**src/rtl/acc_ctrl_pkg.sv**
```systemverilog
// Shared opcode map, FSM encoding and default widths for the accumulator
// controller and its ALU.
package acc_ctrl_pkg;

  localparam int WORD_SIZE  = 8;
  localparam int INDEX_SIZE = 4;

  localparam logic [3:0] OP_NOP  = 4'h0;
  localparam logic [3:0] OP_STR  = 4'h1;
  localparam logic [3:0] OP_LDR  = 4'h2;
  localparam logic [3:0] OP_ADD  = 4'h3;
  localparam logic [3:0] OP_SUB  = 4'h4;
  localparam logic [3:0] OP_AND  = 4'h5;
  localparam logic [3:0] OP_OR   = 4'h6;
  localparam logic [3:0] OP_XOR  = 4'h7;
  localparam logic [3:0] OP_LDI  = 4'h8;
  localparam logic [3:0] OP_SWP  = 4'h9;
  localparam logic [3:0] OP_JMPR = 4'hA;

  localparam logic [1:0] ST_IDLE   = 2'd0;
  localparam logic [1:0] ST_EXEC   = 2'd1;
  localparam logic [1:0] ST_COMMIT = 2'd2;

  // Opcodes above JMPR are undefined.
  function automatic logic op_illegal(input logic [3:0] op);
    return op > OP_JMPR;
  endfunction

endpackage

```
**src/rtl/acc_alu.sv**
```systemverilog
// Combinational datapath for the accumulator: computes the new ACC value and
// flags for opcodes that update ACC during EXEC.
module acc_alu
  import acc_ctrl_pkg::*;
#(
  parameter int W = WORD_SIZE
) (
  input  logic [3:0]   i_op,
  input  logic [W-1:0] i_acc,
  input  logic [W-1:0] i_operand,
  input  logic         i_c,
  output logic [W-1:0] o_result,
  output logic         o_z,
  output logic         o_c,
  output logic         o_writes_acc
);

  logic [W:0] w_sum;
  logic [W:0] w_diff;

  // Bit W of the extended difference is the borrow (ACC < operand).
  assign w_sum  = {1'b0, i_acc} + {1'b0, i_operand};
  assign w_diff = {1'b0, i_acc} - {1'b0, i_operand};

  always_comb begin
    o_result     = i_acc;
    o_c          = i_c;
    o_writes_acc = 1'b0;
    case (i_op)
      OP_LDR, OP_LDI: begin
        o_result     = i_operand;
        o_writes_acc = 1'b1;
      end
      OP_ADD: begin
        o_result     = w_sum[W-1:0];
        o_c          = w_sum[W];
        o_writes_acc = 1'b1;
      end
      OP_SUB: begin
        o_result     = w_diff[W-1:0];
        o_c          = w_diff[W];
        o_writes_acc = 1'b1;
      end
      OP_AND: begin
        o_result     = i_acc & i_operand;
        o_c          = 1'b0;
        o_writes_acc = 1'b1;
      end
      OP_OR: begin
        o_result     = i_acc | i_operand;
        o_c          = 1'b0;
        o_writes_acc = 1'b1;
      end
      OP_XOR: begin
        o_result     = i_acc ^ i_operand;
        o_c          = 1'b0;
        o_writes_acc = 1'b1;
      end
      default: ;
    endcase
    o_z = (o_result == '0);
  end

endmodule

```
**src/rtl/acc_regfile_ctrl.sv**
```systemverilog
// Accumulator-side controller: accepts one instruction per handshake, drives
// the register file ports, holds ACC/Z/C and produces register-indirect jumps.
module acc_regfile_ctrl
  import acc_ctrl_pkg::*;
#(
  parameter int word_size  = WORD_SIZE,
  parameter int index_size = INDEX_SIZE
) (
  input  logic                  clk,
  input  logic                  rst_n,
  input  logic                  instr_valid,
  output logic                  instr_ready,
  input  logic [7:0]            instr,
  input  logic [word_size-1:0]  imm,
  output logic                  rf_write_enable,
  output logic [index_size-1:0] rf_write_address,
  output logic [word_size-1:0]  rf_write_data,
  output logic [index_size-1:0] rf_read_address,
  input  logic [word_size-1:0]  rf_read_data,
  output logic [word_size-1:0]  acc,
  output logic                  flag_z,
  output logic                  flag_c,
  output logic                  pc_load,
  output logic [word_size-1:0]  pc_target,
  output logic                  done,
  output logic                  illegal
);

  logic [1:0]            r_state;
  logic [3:0]            r_op;
  logic [index_size-1:0] r_rn;
  logic [word_size-1:0]  r_imm;
  logic [word_size-1:0]  r_acc;
  logic [word_size-1:0]  r_tmp;
  logic [word_size-1:0]  r_pc_target;
  logic                  r_z, r_c;
  logic                  r_done, r_pc_load, r_illegal;

  logic [word_size-1:0]  w_operand;
  logic [word_size-1:0]  w_alu_res;
  logic                  w_alu_z, w_alu_c, w_alu_wr;

  assign w_operand = (r_op == OP_LDI) ? r_imm : rf_read_data;

  acc_alu #(.W(word_size)) u_alu (
    .i_op         (r_op),
    .i_acc        (r_acc),
    .i_operand    (w_operand),
    .i_c          (r_c),
    .o_result     (w_alu_res),
    .o_z          (w_alu_z),
    .o_c          (w_alu_c),
    .o_writes_acc (w_alu_wr)
  );

  assign instr_ready      = (r_state == ST_IDLE);
  assign rf_write_enable  = (r_state == ST_EXEC) && ((r_op == OP_STR) || (r_op == OP_SWP));
  assign rf_write_address = r_rn;
  assign rf_read_address  = r_rn;
  assign rf_write_data    = r_acc;
  assign acc              = r_acc;
  assign flag_z           = r_z;
  assign flag_c           = r_c;
  assign pc_load          = r_pc_load;
  assign pc_target        = r_pc_target;
  assign done             = r_done;
  assign illegal          = r_illegal;

  always_ff @(posedge clk or negedge rst_n) begin
    if (!rst_n) begin
      r_state     <= ST_IDLE;
      r_op        <= OP_NOP;
      r_rn        <= '0;
      r_imm       <= '0;
      r_acc       <= '0;
      r_tmp       <= '0;
      r_pc_target <= '0;
      r_z         <= 1'b0;
      r_c         <= 1'b0;
      r_done      <= 1'b0;
      r_pc_load   <= 1'b0;
      r_illegal   <= 1'b0;
    end else begin
      r_done    <= 1'b0;
      r_pc_load <= 1'b0;
      r_illegal <= 1'b0;
      case (r_state)
        ST_IDLE: begin
          if (instr_valid) begin
            r_op    <= instr[7:4];
            r_rn    <= instr[index_size-1:0];
            r_imm   <= imm;
            r_state <= ST_EXEC;
          end
        end
        ST_EXEC: begin
          if (w_alu_wr) begin
            r_acc <= w_alu_res;
            r_z   <= w_alu_z;
            r_c   <= w_alu_c;
          end
          // SWP: the register file captures old ACC on this same edge.
          if (r_op == OP_SWP) begin
            r_tmp   <= rf_read_data;
            r_state <= ST_COMMIT;
          end else begin
            r_done    <= 1'b1;
            r_state   <= ST_IDLE;
            r_illegal <= op_illegal(r_op);
            if (r_op == OP_JMPR) begin
              r_pc_target <= rf_read_data;
              r_pc_load   <= 1'b1;
            end
          end
        end
        ST_COMMIT: begin
          r_acc   <= r_tmp;
          r_z     <= (r_tmp == '0);
          r_done  <= 1'b1;
          r_state <= ST_IDLE;
        end
        default: r_state <= ST_IDLE;
      endcase
    end
  end

endmodule

```
**config.mk**
```make
export PLATFORM = asap7
export DESIGN_NAME = acc_regfile_ctrl
export DESIGN_NICKNAME = d
export VERILOG_FILES = /design/src/rtl/acc_ctrl_pkg.sv /design/src/rtl/acc_alu.sv /design/src/rtl/acc_regfile_ctrl.sv
export SDC_FILE = /design/constraint.sdc
export NUM_CORES = 1
export LEC_CHECK = 0
export ABC_AREA = 1
export BUFFER_PORTS_ARGS = -buffer_cell BUFx3_ASAP7_75t_R
export CAP_MARGIN = 30
export CORE_MARGIN = 0.5
export CORE_UTILIZATION = 37
export CORNER = BC
export DETAILED_ROUTE_END_ITERATION = 8
export SLEW_MARGIN = 20
export SYNTH_ARGS = -nofsm -noshare
export SYNTH_HDL_FRONTEND = slang
export SYNTH_SLANG_ARGS = --single-unit
```
**constraint.sdc**
```tcl
# times in ps, capacitances in fF
create_clock -name clk -period 360 [get_ports clk]
set_clock_uncertainty 5 [all_clocks]
set_input_delay 18 -clock clk [delete_from_list [all_inputs] [get_ports clk]]
set_output_delay 18 -clock clk [all_outputs]
set_load 2 [all_outputs]
```
# Yosys cells after proc, flatten, opt, wreduce, memory -nomap -nowiden
# Index checks and enable logic that the tools add are counted.
# totals
elab_cells	66
in_bits	27
out_inout_bits	39
reg_bits	47
# op_classes
addsub	2
n_eq_ne	14
mux	18
magnitude_cmp	1
n_bitwise	4
reduce_logical	15
# op_table
cell	count
$pmux W8 S6	1
$eq A4 B3 Y1 const B	4
$logic_not A8 Y1	2
$mux W8	2
$pmux W8 S2	1
$eq A4 B4 Y1 const B	3
$add A8 B8 Y9	1
$sub A8 B8 Y9	1
$and A8 B8 Y8	1
$eq A4 B2 Y1 const B	2
$mux W1	8
$or A8 B8 Y8	1
$xor A8 B8 Y8	1
$reduce_or A7 Y1	1
$reduce_and A2 Y1	3
$reduce_and A3 Y1	2
$eq A4 B1 Y1 const B	1
$gt A4 B4 Y1 const B	1
$mux W2	2
$pmux W1 S2	2
$pmux W2 S2	1
$pmux W1 S3	1
$reduce_bool A3 Y1	1
$reduce_or A3 Y1	1
10 further kinds	10

# Depth between registers and ports, before layout
# Gate-level depths: netlist of the first run.
# logic_depth
ltp_word	7
depth_mapped	21
ltp_nobuf	20

# Modules after synthesis
# Synthesis of the first run repeated with hierarchy kept, for this count alone.
# hier_totals
hier_cells	519
hier_area_um2	61.673
# modules_own_cells
mod	cells_each	seq_area_each_um2	instances	area_per_inst_um2
acc_regfile_ctrl	271	17.817	1	37.441
acc_alu	248	0.000	1	24.232

# Worst setup path before layout of the first run
# No wires, ideal clock.
# synth_path
path_kind	register to register
from	register r_op[0]
to	register r_z (netlist: flag_z)
arrival_time_ps	369.4
path_stages_with_launch	19
setup_ps	15.0
slack_ps	-29.3
cell_sequence	DFFASRHQNx1 -> NAND2x2 -> NOR2x2 -> NAND2x1 -> AOI21x1 -> FAx1 -> INVx1 -> MAJx2 -> OAI21x1 -> AO21x1 -> MAJx2 -> FAx1 -> OAI22x1 -> AO21x1 -> NOR2x1 -> OAI21x1 -> NOR2x1 -> NAND3x1 -> AOI21x1
# synth_between
elab_chain_cells	7
# synth_rtl
item	line_no	text
from (decl)	acc_regfile_ctrl.sv:30	logic [3:0] r_op;
from (signal assigned)	acc_regfile_ctrl.sv:90	r_op <= instr[7:4];
$eq A4 B4 Y1	acc_alu.sv:29, acc_regfile_ctrl.sv:43	
$mux W8	acc_regfile_ctrl.sv:43	assign w_operand = (r_op == OP_LDI) ? r_imm : rf_read_data;
$sub A8 B8 Y9 (tied with other cells)	acc_alu.sv:23	assign w_diff = {1'b0, i_acc} - {1'b0, i_operand};
$pmux W8 S6	acc_alu.sv:29	case (i_op)
$logic_not A8 Y1	acc_alu.sv:61	o_z = (o_result == '0);
$mux W1	acc_regfile_ctrl.sv:97	if (w_alu_wr) begin
$pmux W1 S2	acc_regfile_ctrl.sv:87	case (r_state)
to (signal assigned)	acc_regfile_ctrl.sv:99	r_z <= w_alu_z;
to (signal assigned)	acc_regfile_ctrl.sv:118	r_z <= (r_tmp == '0);
to (decl)	acc_regfile_ctrl.sv:36	logic r_z, r_c;
# Several ways; a longest one is shown, not always the timed one. The select of a mux whose other input is x is not followed.
# A chain may end at the register's enable or synchronous reset.

# Final worst setup path of the first run
# layout_path
from	register r_op[2]
to	register r_z (netlist: flag_z)
# Same word-level chain as after synthesis.

==> results.yml, run 1 <==
critical_path:
  critPathKind: "flip-flop to flip-flop"
  cp_data_required_time_ps: 396
  rrSetupSlack_ps: 0.7
  worstPathArrival_ps: 395
  reg2reg_depth: 18
  critPathLaunchType: "flip-flop"
  cp_max_fo: 3
  endpoint_kind: "flip-flop"
synth:
  synth-seq-cells: 47
  yosysMostFrequentCell: "NOR2x1"
  syn_inst: 461
  syn_area_um2: 56.06
  ys_types: 33
  synth-seq-area-share_pct: 31.78
  syn_avg_cell_area_um2: 0.1216
  yosysWarnings: 1
  synthTopCellsByArea: "DFFASRHQNx1 32%, NOR2x1 11%, AO21x1 8.9%, NAND2x1 7.6%, OAI21x1 7.1%"
  synth_top_cell_area_share_pct: 31.78
  synthFlopType: "DFFASRHQNx1"
  async_reset_ff_share_pct: 100.0
  yosysTopAreaCell: "DFFASRHQNx1"
  synth_commonest_cells: "68 x NOR2x1, 66 x INVx1, 57 x AO21x1"
cts:
  clk_latency_ps: 45
  cts_buffer_depth: 2
  clockRootBuffer: "BUFx4"
  cts_made_buffers: 5
  path_clk_slew_ps: 21
  cts.sinks: 47
  cts_tree: "done"
  htree_levels: 2
sta:
  fin_crit_ps: 359.3
  slew_headroom_pct: 63.82
  hold_viol_final: 0
  tightestPinTransition_ps: 115.8
  finalCritPeriodShare_pct: 99.81
  rsz0062_at_grt: "true"
  finalSetupViolCount: 0
  slew_violations: 0
  max_freq_mhz: 2783
layout:
  drive_above_1_share_pct: 34.85
  fillers: 808
  antennaDiodeCount: 0
  final_nets: 691
  syn2layout_area_growth_pct: 31.73
  fin_area_um2: 73.85
die:
  io_pins: 66
  die-width_um: 13.31
  initial_utilization_pct: 37.64
  die_y_um: 13.31
  placementRows: 45
  core_area_um2: 148.9
  die-area_um2: 177.1
run_status:
  status: "finished clean"
grt:
  grt_pass1_vias: 4272
  grt.overflow.total: 0
  grt_pass1_wl_mm: 2.067
  grt_max_degree: 28
  grtUsageTotal_pct: 9.238
detailed_routing:
  drc_errors: 0
  wl_mm: 1.287
  ant_nets: 0
  drt_iter0_markers: 102
  wl_per_cell_um: 1.716
  dr.pass1.iters: 4
  via_count: 4485
  vias_per_cell: 5.980
placed_design:
  dpl_cell_area_um2: 66.75
  hpwl_mm: 1.011
  gp_congestion: 0.5692
  port_buffers: 65
job:
  cap_viol_max_count: 0
worst_hold_path:
  hold_path_class: "input port to flip-flop"
  min_path_cells: 4
power:
  power_leakage_nw: 39.74
  totalPowerFinal_mw: 1.262
  ir_worst_vdd_mv: 3.529
  p_per_area_nw_per_um2: 17090
[placed cells by master (no fill, tap or decap), drive strengths merged]
cell type,netlist,routed
BUF,26,177
TIEHI,1,47
NAND3,4,4
AND5,1,1
INV,74,76
OAI22,4,4
AND2,7,7
AO22,1,1
OA211,1,1
NAND2,59,59
FA,4,4
OA21,3,3
AND3,11,11
NOR3,8,8
NOR2,79,79
AOI22,2,2
AND4,2,2
MAJ,2,2
DFFASRHQN,47,47
AO21,58,58
XOR2,3,3
OR2,1,1
OAI21,34,34
AOI21,28,28
OA22,1,1
[registers in the layout, indices dropped and copies added (netlist names), 2 cells and up]
register / flops
acc: 8
rf_read_address: 4
r_imm: 8
r_state: 2
r_op: 4
r_tmp: 8
pc_target: 8
[path summary, 6_finish.rpt]
path | from | endpoint
hold / removal | instr[6] | r_op[2]
setup reg to reg | r_op[2] | flag_z
max in group asynchronous | rst_n | r_tmp[2]
setup / recovery | r_op[2] | flag_z
min in group asynchronous | rst_n | r_tmp[7]
hold reg to reg | acc[6] | acc[6]
[metal layers]
| metal | vias to the layer above | track usage (%) | wire (um) |
|---|---|---|---|
| M6 | 0 | 0 | 0 |
| M5 | 0 | 1.732 | 21 |
| M2 | 2441 | 21.55 | 510 |
| M4 | 27 | 2.177 | 90 |
| M7 | - | 0 | 0 |
| M3 | 224 | 19.27 | 664 |
| M1 | 1793 | - | - |
[through the flow]
stage / setup TNS (ps) / cells / utilization, % / hold slack, ps / setup slack, ps
floorplan: -52.73 / 507 / - / -3.904 / -26.13
global placement: 0 / 663 / 44.82 / 26.85 / 2.335
detailed placement: -3.599 / 663 / 44.82 / 26.91 / -3.599
CTS: 0 / 735 / 48.55 / 0.02472 / 0.3480
global route: -11.40 / 750 / 49.58 / 0.2064 / -10.65
finish: 0 / 750 / 49.58 / 1.723 / 0.6691
[area by class of cell]
type | count | area, um2 | share of cell area [%]
timing repair buffer | 172 | 14.33 | 19.41
clock buffer | 5 | 0.5103 | 0.6910
clock inverter | 2 | 0.1604 | 0.2172
tie | 47 | 2.056 | 2.784
tap | 90 | 2.624 | 3.554
sequential | 47 | 17.82 | 24.13
multi-input combinational | 313 | 32.92 | 44.58
inverter | 74 | 3.426 | 4.640
[what timing repair did]
item,CTS,global route
setup buffers,6,13
resized for setup,2,6
hold buffers,59,2
endpoints found under the hold margin,80,2
pin swaps,6,20
setup endpoints to repair,3,3
[kinds of logic after synthesis]
logic type	after synthesis	synth area share [%]
other cells	1	0.07802
xor+xnor	3	0.8843
simple gates	172	30.69
fa+ha+maj	6	1.925
compound gates	132	24.79
buf+inv	100	9.857
flops	47	31.78
[power by group]
group          internal [mW]  switching [mW]  leakage (nW)
sequential             0.260          0.0679          5.24
combinational          0.373           0.455          34.0
clock                 0.0369          0.0684         0.495
total                  0.671           0.592          39.7
[worst max-delay path, cell delays in order (launching register included)]
cell and delay, ps:
DFFASRHQNx1 58, NAND2x2 26, BUFx6f 17, OAI21x1 9, BUFx3 16, INVx2 7
OAI21x1 13, FAx1 35, FAx1 42, OAI21x1 14, AOI21x1 9, NAND2x1 14
NOR3x1 11, NAND2x1 16, NOR2x1 12, NAND3x1 16, NOR2x1 11, NAND3x1 15
AOI21x1 8
(Power assumes the default switching activity.)
==> inputs of run 2 (changes only) <==
--- a/config.mk
+++ b/config.mk
@@ -8,10 +8,13 @@
 export ABC_AREA = 1
 export BUFFER_PORTS_ARGS = -buffer_cell BUFx3_ASAP7_75t_R
 export CAP_MARGIN = 30
+export CELL_PAD_IN_SITES_DETAIL_PLACEMENT = 1
+export CELL_PAD_IN_SITES_GLOBAL_PLACEMENT = 1
 export CORE_MARGIN = 0.5
 export CORE_UTILIZATION = 37
 export CORNER = BC
 export DETAILED_ROUTE_END_ITERATION = 8
+export PLACE_DENSITY_LB_ADDON = 0.1
 export SLEW_MARGIN = 20
 export SYNTH_ARGS = -nofsm -noshare
 export SYNTH_HDL_FRONTEND = slang
==> run 2 against run 1 <==
Against the previous run:
- power is 3.4% higher
- fmax increased by 0.23%
- register-to-register slack about the same
- clock power up 37%
- utilization stayed put
- sequential power barely moved
- non-clock buffer count shrank 5
- global-route usage is 0.95 points higher
- first-iteration DRC count shrank 36%
- via count up 1.7%
- critical path type unchanged
- largest power group unchanged
==> results.yml, run 2 (same netlist as run 1, synthesis figures left out) <==
run_status:
  status: "finished clean"
detailed_routing:
  drc_errors: 0
  wl_mm: 1.428
  vias_per_cell: 6.114
  ant_nets: 0
  wl_m3_um: 712
  wl_m2_um: 605
  dr_wl_m4_um: 84
  dr.pass1.iters: 3
  wl_per_cell_um: 1.914
  via_count: 4561
  drt_iter0_markers: 65
power:
  power_leakage_nw: 39.86
  p_switching_uw: 598.7
  pwr-share-comb_pct: 63.9
  p_sw_share_pct: 45.85
  ir_worst_vdd_mv: 3.393
  intPower_uw: 707.0
  p_clk_share_pct: 11.1
  p_per_area_nw_per_um2: 17680
  p_seq_share_pct: 25.0
grt:
  grtUsageTotal_pct: 10.19
  grt.overflow.total: 0
  grt_max_degree: 28
  grt_pass1_vias: 4447
  grt_pass1_wl_mm: 2.261
die:
  initial_utilization_pct: 37.64
  die-width_um: 13.31
  core_area_um2: 148.9
  io_pins: 66
  placementRows: 45
  die_y_um: 13.31
  die-area_um2: 177.1
sta:
  hold_viol_final: 0
  finalCritPeriodShare_pct: 99.58
  max_freq_mhz: 2789
  hold_slack_ps: 0.1073
  rsz0062_at_grt: "true"
  tightestPinTransition_ps: 116.7
  slew_violations: 0
  finalSetupViolCount: 0
  fin_crit_ps: 358.5
  slew_headroom_pct: 63.53
layout:
  final_common_cell: "BUFx3"
  final_nets: 686
  syn2layout_area_growth_pct: 31.73
  drive_above_1_share_pct: 34.30
  mostFrequentLayoutCells: "111 x BUFx3, 67 x NOR2x1, 66 x INVx1"
  register_area_um2: 17.82
  antennaDiodeCount: 0
  fillers: 1103
  fin_cells: 746
  multi_input_area_um2: 32.92
placed_design:
  gp_congestion: 0.5842
  hpwl_mm: 1.108
  port_buffers: 65
  dp.cells: 670
critical_path:
  critPathLaunchType: "flip-flop"
  worstPathArrival_ps: 387
  timing.rr.start: "r_op[3]"
  critPathKind: "flip-flop to flip-flop"
  cp_max_fo: 3
  critical_path.startpoint: "r_op[3]"
  cp_data_required_time_ps: 388
  endpoint_kind: "flip-flop"
cts:
  cts_tree: "done"
  clockRootBuffer: "BUFx4"
  htree_levels: 2
  cts_buffer_depth: 2
  path_clk_slew_ps: 24
  clk_latency_ps: 46
  cts.sinks: 47
  cts_made_buffers: 5
job:
  cap_viol_max_count: 0
worst_hold_path:
  hold_start: "imm[1]"
  hold_path_class: "input port to flip-flop"
[run 2: changes by cell type in the layout (fill, tap and decap cells not counted)]
cell / previous run / this run
BUFx2: 61 / 54
INVx4: 2 / 1
INVx2: 6 / 5
BUFx3: 108 / 111
BUFx12: 0 / 2
INVx3: 3 / 2
BUFx6f: 3 / 2
INVx1: 65 / 66
INVx5: 0 / 1
[run 2: worst paths after layout]
check                          endpoint  slack, ps  cells after the start
hold reg to reg                  acc[6]         40                      1
setup / recovery                 flag_z          2                     19
max in group asynchronous  pc_target[0]        279                      5
min in group asynchronous      r_imm[5]          5                      4
hold / removal                 r_imm[1]        0.1                      4
setup reg to reg                 flag_z          2                     19
[run 2: layout make-up]
cell class,instances,area share (%)
multi-input combinational,313,44.58
sequential,47,24.13
timing repair buffer,167,18.87
inverter,74,4.620
tap,90,3.554
tie,47,2.784
clock buffer,7,1.323
clock inverter,1,0.1382
[run 2: metal layers]
| layer | GRT usage [%] | part of all wire (%) |
|---|---|---|
| M7 | 0 | 0 |
| M6 | 0 | 0 |
| M5 | 1.826 | 1.8 |
| M4 | 2.154 | 5.9 |
| M3 | 21.24 | 50 |
| M2 | 24.09 | 42 |
[run 2: timing repair]
item,in CTS,in global routing
hold buffers,52,2
setup endpoints to repair,1,3
endpoints found under the hold margin,79,2
setup buffers,6,8
gates resized for setup,0,1
pin swaps,6,12
[run 2: through the flow]
step | worst slack, ps | area (um2) | power [mW] | util, % | TNS (ps)
floorplan | -26.13 | 58.19 | 0.9378 | - | -52.73
global placement | 5.901 | 67.48 | 1.123 | 45.31 | 0
detailed placement | 1.291 | 67.48 | 1.128 | 45.31 | 0
CTS | 0.8460 | 72.87 | 1.297 | 48.93 | 0
global route | -8.710 | 73.85 | 1.356 | 49.58 | -10.20
finish | 1.508 | 73.85 | 1.306 | 49.58 | 0
[run 2: worst max-delay path: stages, from the launching register on]
cell	delay, ps
DFFASRHQNx1	54
INVx4	10
NAND2x2	13
BUFx6f	16
OAI21x1	12
AOI21x1	14
FAx1	24
INVx1	13
MAJx2	22
OAI21x1	11
AO21x1	14
MAJx2	18
FAx1	35
OAI22x1	12
AO21x1	18
NOR2x1	10
OAI21x1	12
NOR2x1	11
NAND3x1	9
AOI21x1	9
[run 2: power groups by stage]
stage               registers (mW)  logic (mW)  clock network, mW
floorplan                    0.322       0.616                  0
global placement             0.331       0.792                  0
detailed placement           0.332       0.797                  0
CTS                          0.326       0.825              0.146
global route                 0.331       0.873              0.152
finish                       0.327       0.834              0.144
==> inputs of run 3 (changes only) <==
==> constraint.sdc (replaced) <==
# times in ps, capacitances in fF
create_clock -name clk -period 460 [get_ports clk]
set_clock_uncertainty 5 [all_clocks]
set_input_delay 23 -clock clk [delete_from_list [all_inputs] [get_ports clk]]
set_output_delay 23 -clock clk [all_outputs]
set_load 2 [all_outputs]
==> run 3 against run 2 <==
Against the previous run:
- worst hold slack better by 1.7 ps
- register-to-register slack better by 36 ps
- die area unchanged
- critical path type unchanged
- critical endpoint unchanged
==> results.yml, run 3 (same netlist as run 1, synthesis figures left out) <==
sta:
  fin_crit_ps: 422.4
  hold_viol_final: 0
  slew_headroom_pct: 62.50
  finalSetupViolCount: 0
  rsz0062_at_grt: "false"
  slew_violations: 0
  hold_slack_ps: 1.841
  tightestPinTransition_ps: 120.0
  fin_tns_setup_ps: 0
  finalCritPeriodShare_pct: 91.84
  max_freq_mhz: 2367
layout:
  fillers: 1072
  mostFrequentLayoutCells: "68 x NOR2x1, 67 x BUFx3, 66 x INVx1"
  drive_above_1_share_pct: 28.74
  syn2layout_area_growth_pct: 24.01
  antennaDiodeCount: 0
  final_nets: 639
  final_common_cell: "NOR2x1"
critical_path:
  crit_buf_inv: 2
  timing.rr.start: "r_op[2]"
  critPathLaunchType: "flip-flop"
  critical_path.endpoint: "flag_z"
  slowest_delay_ps: 74
  r2r_end: "flag_z"
  crit_slowest_cell: "DFFASRHQNx1"
  rrSetupSlack_ps: 38
  critical_path.startpoint: "r_op[2]"
  critical_path.top_delay_family: "simple AND/OR/NAND/NOR gates"
  reg2reg_depth: 18
  cp_max_fo: 8
  cp_data_required_time_ps: 489
  worstPathArrival_ps: 451
  endpoint_kind: "flip-flop"
  critPathKind: "flip-flop to flip-flop"
  cp_common_cell: "NOR2x1"
  cp_num_cells: 18
  path_cells: "NAND2x2 > NOR3x1 > NOR2x1 > INVx2 > FAx1 > INVx1 > MAJx2 > OAI21x1 > AO21x1 > MAJx2 > FAx1 > OAI22x1 > AO21x1 > NOR2x1 > OAI21x1 > NOR2x1 > NAND3x1 > AOI21x1"
die:
  io_pins: 66
  die_y_um: 13.31
  core_area_um2: 148.9
  placementRows: 45
  initial_utilization_pct: 37.64
  die-area_um2: 177.1
  die-width_um: 13.31
cts:
  cts.sinks: 47
  path_clk_slew_ps: 23
  cts_tree: "done"
  cts_buffer_depth: 2
  cts_setup_buffers: 0
  clk_latency_ps: 46
  cts_made_buffers: 5
  cts_resized: 0
  htree_levels: 2
  hold_buffers: 51
  clockRootBuffer: "BUFx4"
power:
  ir_worst_vdd_mv: 2.599
  p_sw_share_pct: 48.76
  totalPowerFinal_uw: 943.4
  p_clk_share_pct: 9.8
  intPower_uw: 483.4
  pwr-share-comb_pct: 61.8
  p_seq_share_pct: 28.4
  p_switching_uw: 460.0
  p_per_area_nw_per_um2: 13570
  power_leakage_nw: 35.75
detailed_routing:
  vias_per_cell: 6.193
  via_count: 4329
  wl_mm: 1.401
  drc_errors: 0
  dr.pass1.iters: 3
  drt_iter0_markers: 77
  ant_nets: 0
  wl_per_cell_um: 2.004
placed_design:
  port_buffers: 65
  gp_congestion: 0.5826
  hpwl_mm: 1.087
grt:
  grt_pass1_vias: 4246
  grt_pass1_wl_mm: 2.216
  grtUsageTotal_pct: 10.12
  grt.overflow.total: 0
  grt_max_degree: 41
worst_hold_path:
  hold_path_class: "input port to async pin"
run_status:
  status: "finished clean"
job:
  cap_viol_max_count: 0
run 3: changes by cell type in the layout (fill, tap and decap cells not counted), moves of 2 or more:
cell	delta
BUFx12	-2
BUFx2	-3
BUFx3	-44
INVx3	+2
run 3: layer usage:
layer | routed length, um | global-route usage, %
M2 | 567 | 22.84
M3 | 720 | 21.47
M4 | 85 | 2.693
M5 | 27 | 1.943
M6 | 0 | 0
M7 | 0 | 0
run 3: cell type report:
class	instances	area [um2]	share of cell area [%]
clock buffer	5	0.5103	0.7341
clock inverter	3	0.4957	0.7131
inverter	74	3.412	4.908
multi-input combinational	313	32.67	47.00
sequential	47	17.82	25.63
tap	90	2.624	3.775
tie	47	2.056	2.957
timing repair buffer	120	9.929	14.28
run 3: worst min path at each step:
| stage | to | depth (start not counted) | from | slack (ps) |
|---|---|---|---|---|
| 4_1_cts | r_op[2] | 4 | instr[6] | 3 |
| 3_3_place_gp | r_op[2] | 2 | instr[6] | 32 |
| 5_1_grt | r_imm[4] | 3 | instr_valid | 3 |
| 6_report | rf_read_address[2] | 3 | rst_n | 2 |
| 3_5_place_dp | r_op[2] | 2 | instr[6] | 32 |
| 2_1_floorplan | acc[0] | 0 | rst_n | 1 |
run 3: worst register-to-register path: cells and delay by family (launching register included):
kind	cells	stage delay (ps)
AND/OR/NAND/NOR	6	114
adder cells (fa/ha/maj)	4	102
AO/OA/AOI/OAI	6	83
flip-flops	1	74
buffers and inverters	2	33
run 3: power groups by stage:
stage / clock (mW) / combinational (mW) / sequential (mW)
floorplan: 0 / 0.481 / 0.252
global placement: 0 / 0.571 / 0.272
detailed placement: 0 / 0.575 / 0.273
CTS: 0.0948 / 0.586 / 0.269
global route: 0.0981 / 0.610 / 0.273
finish: 0.0921 / 0.583 / 0.268
run 3: metrics by stage:
stage | std cells | utilization (%) | cell area [um2] | setup slack, ps
after floorplan | 507 | - | 58.07 | 70.66
after global placement | 638 | 43.27 | 64.44 | 45.21
after detailed placement | 640 | 43.50 | 64.79 | 40.11
after CTS | 699 | 46.68 | 69.52 | 35.00
after global routing | 699 | 46.68 | 69.52 | 17.86
final | 699 | 46.68 | 69.52 | 37.56
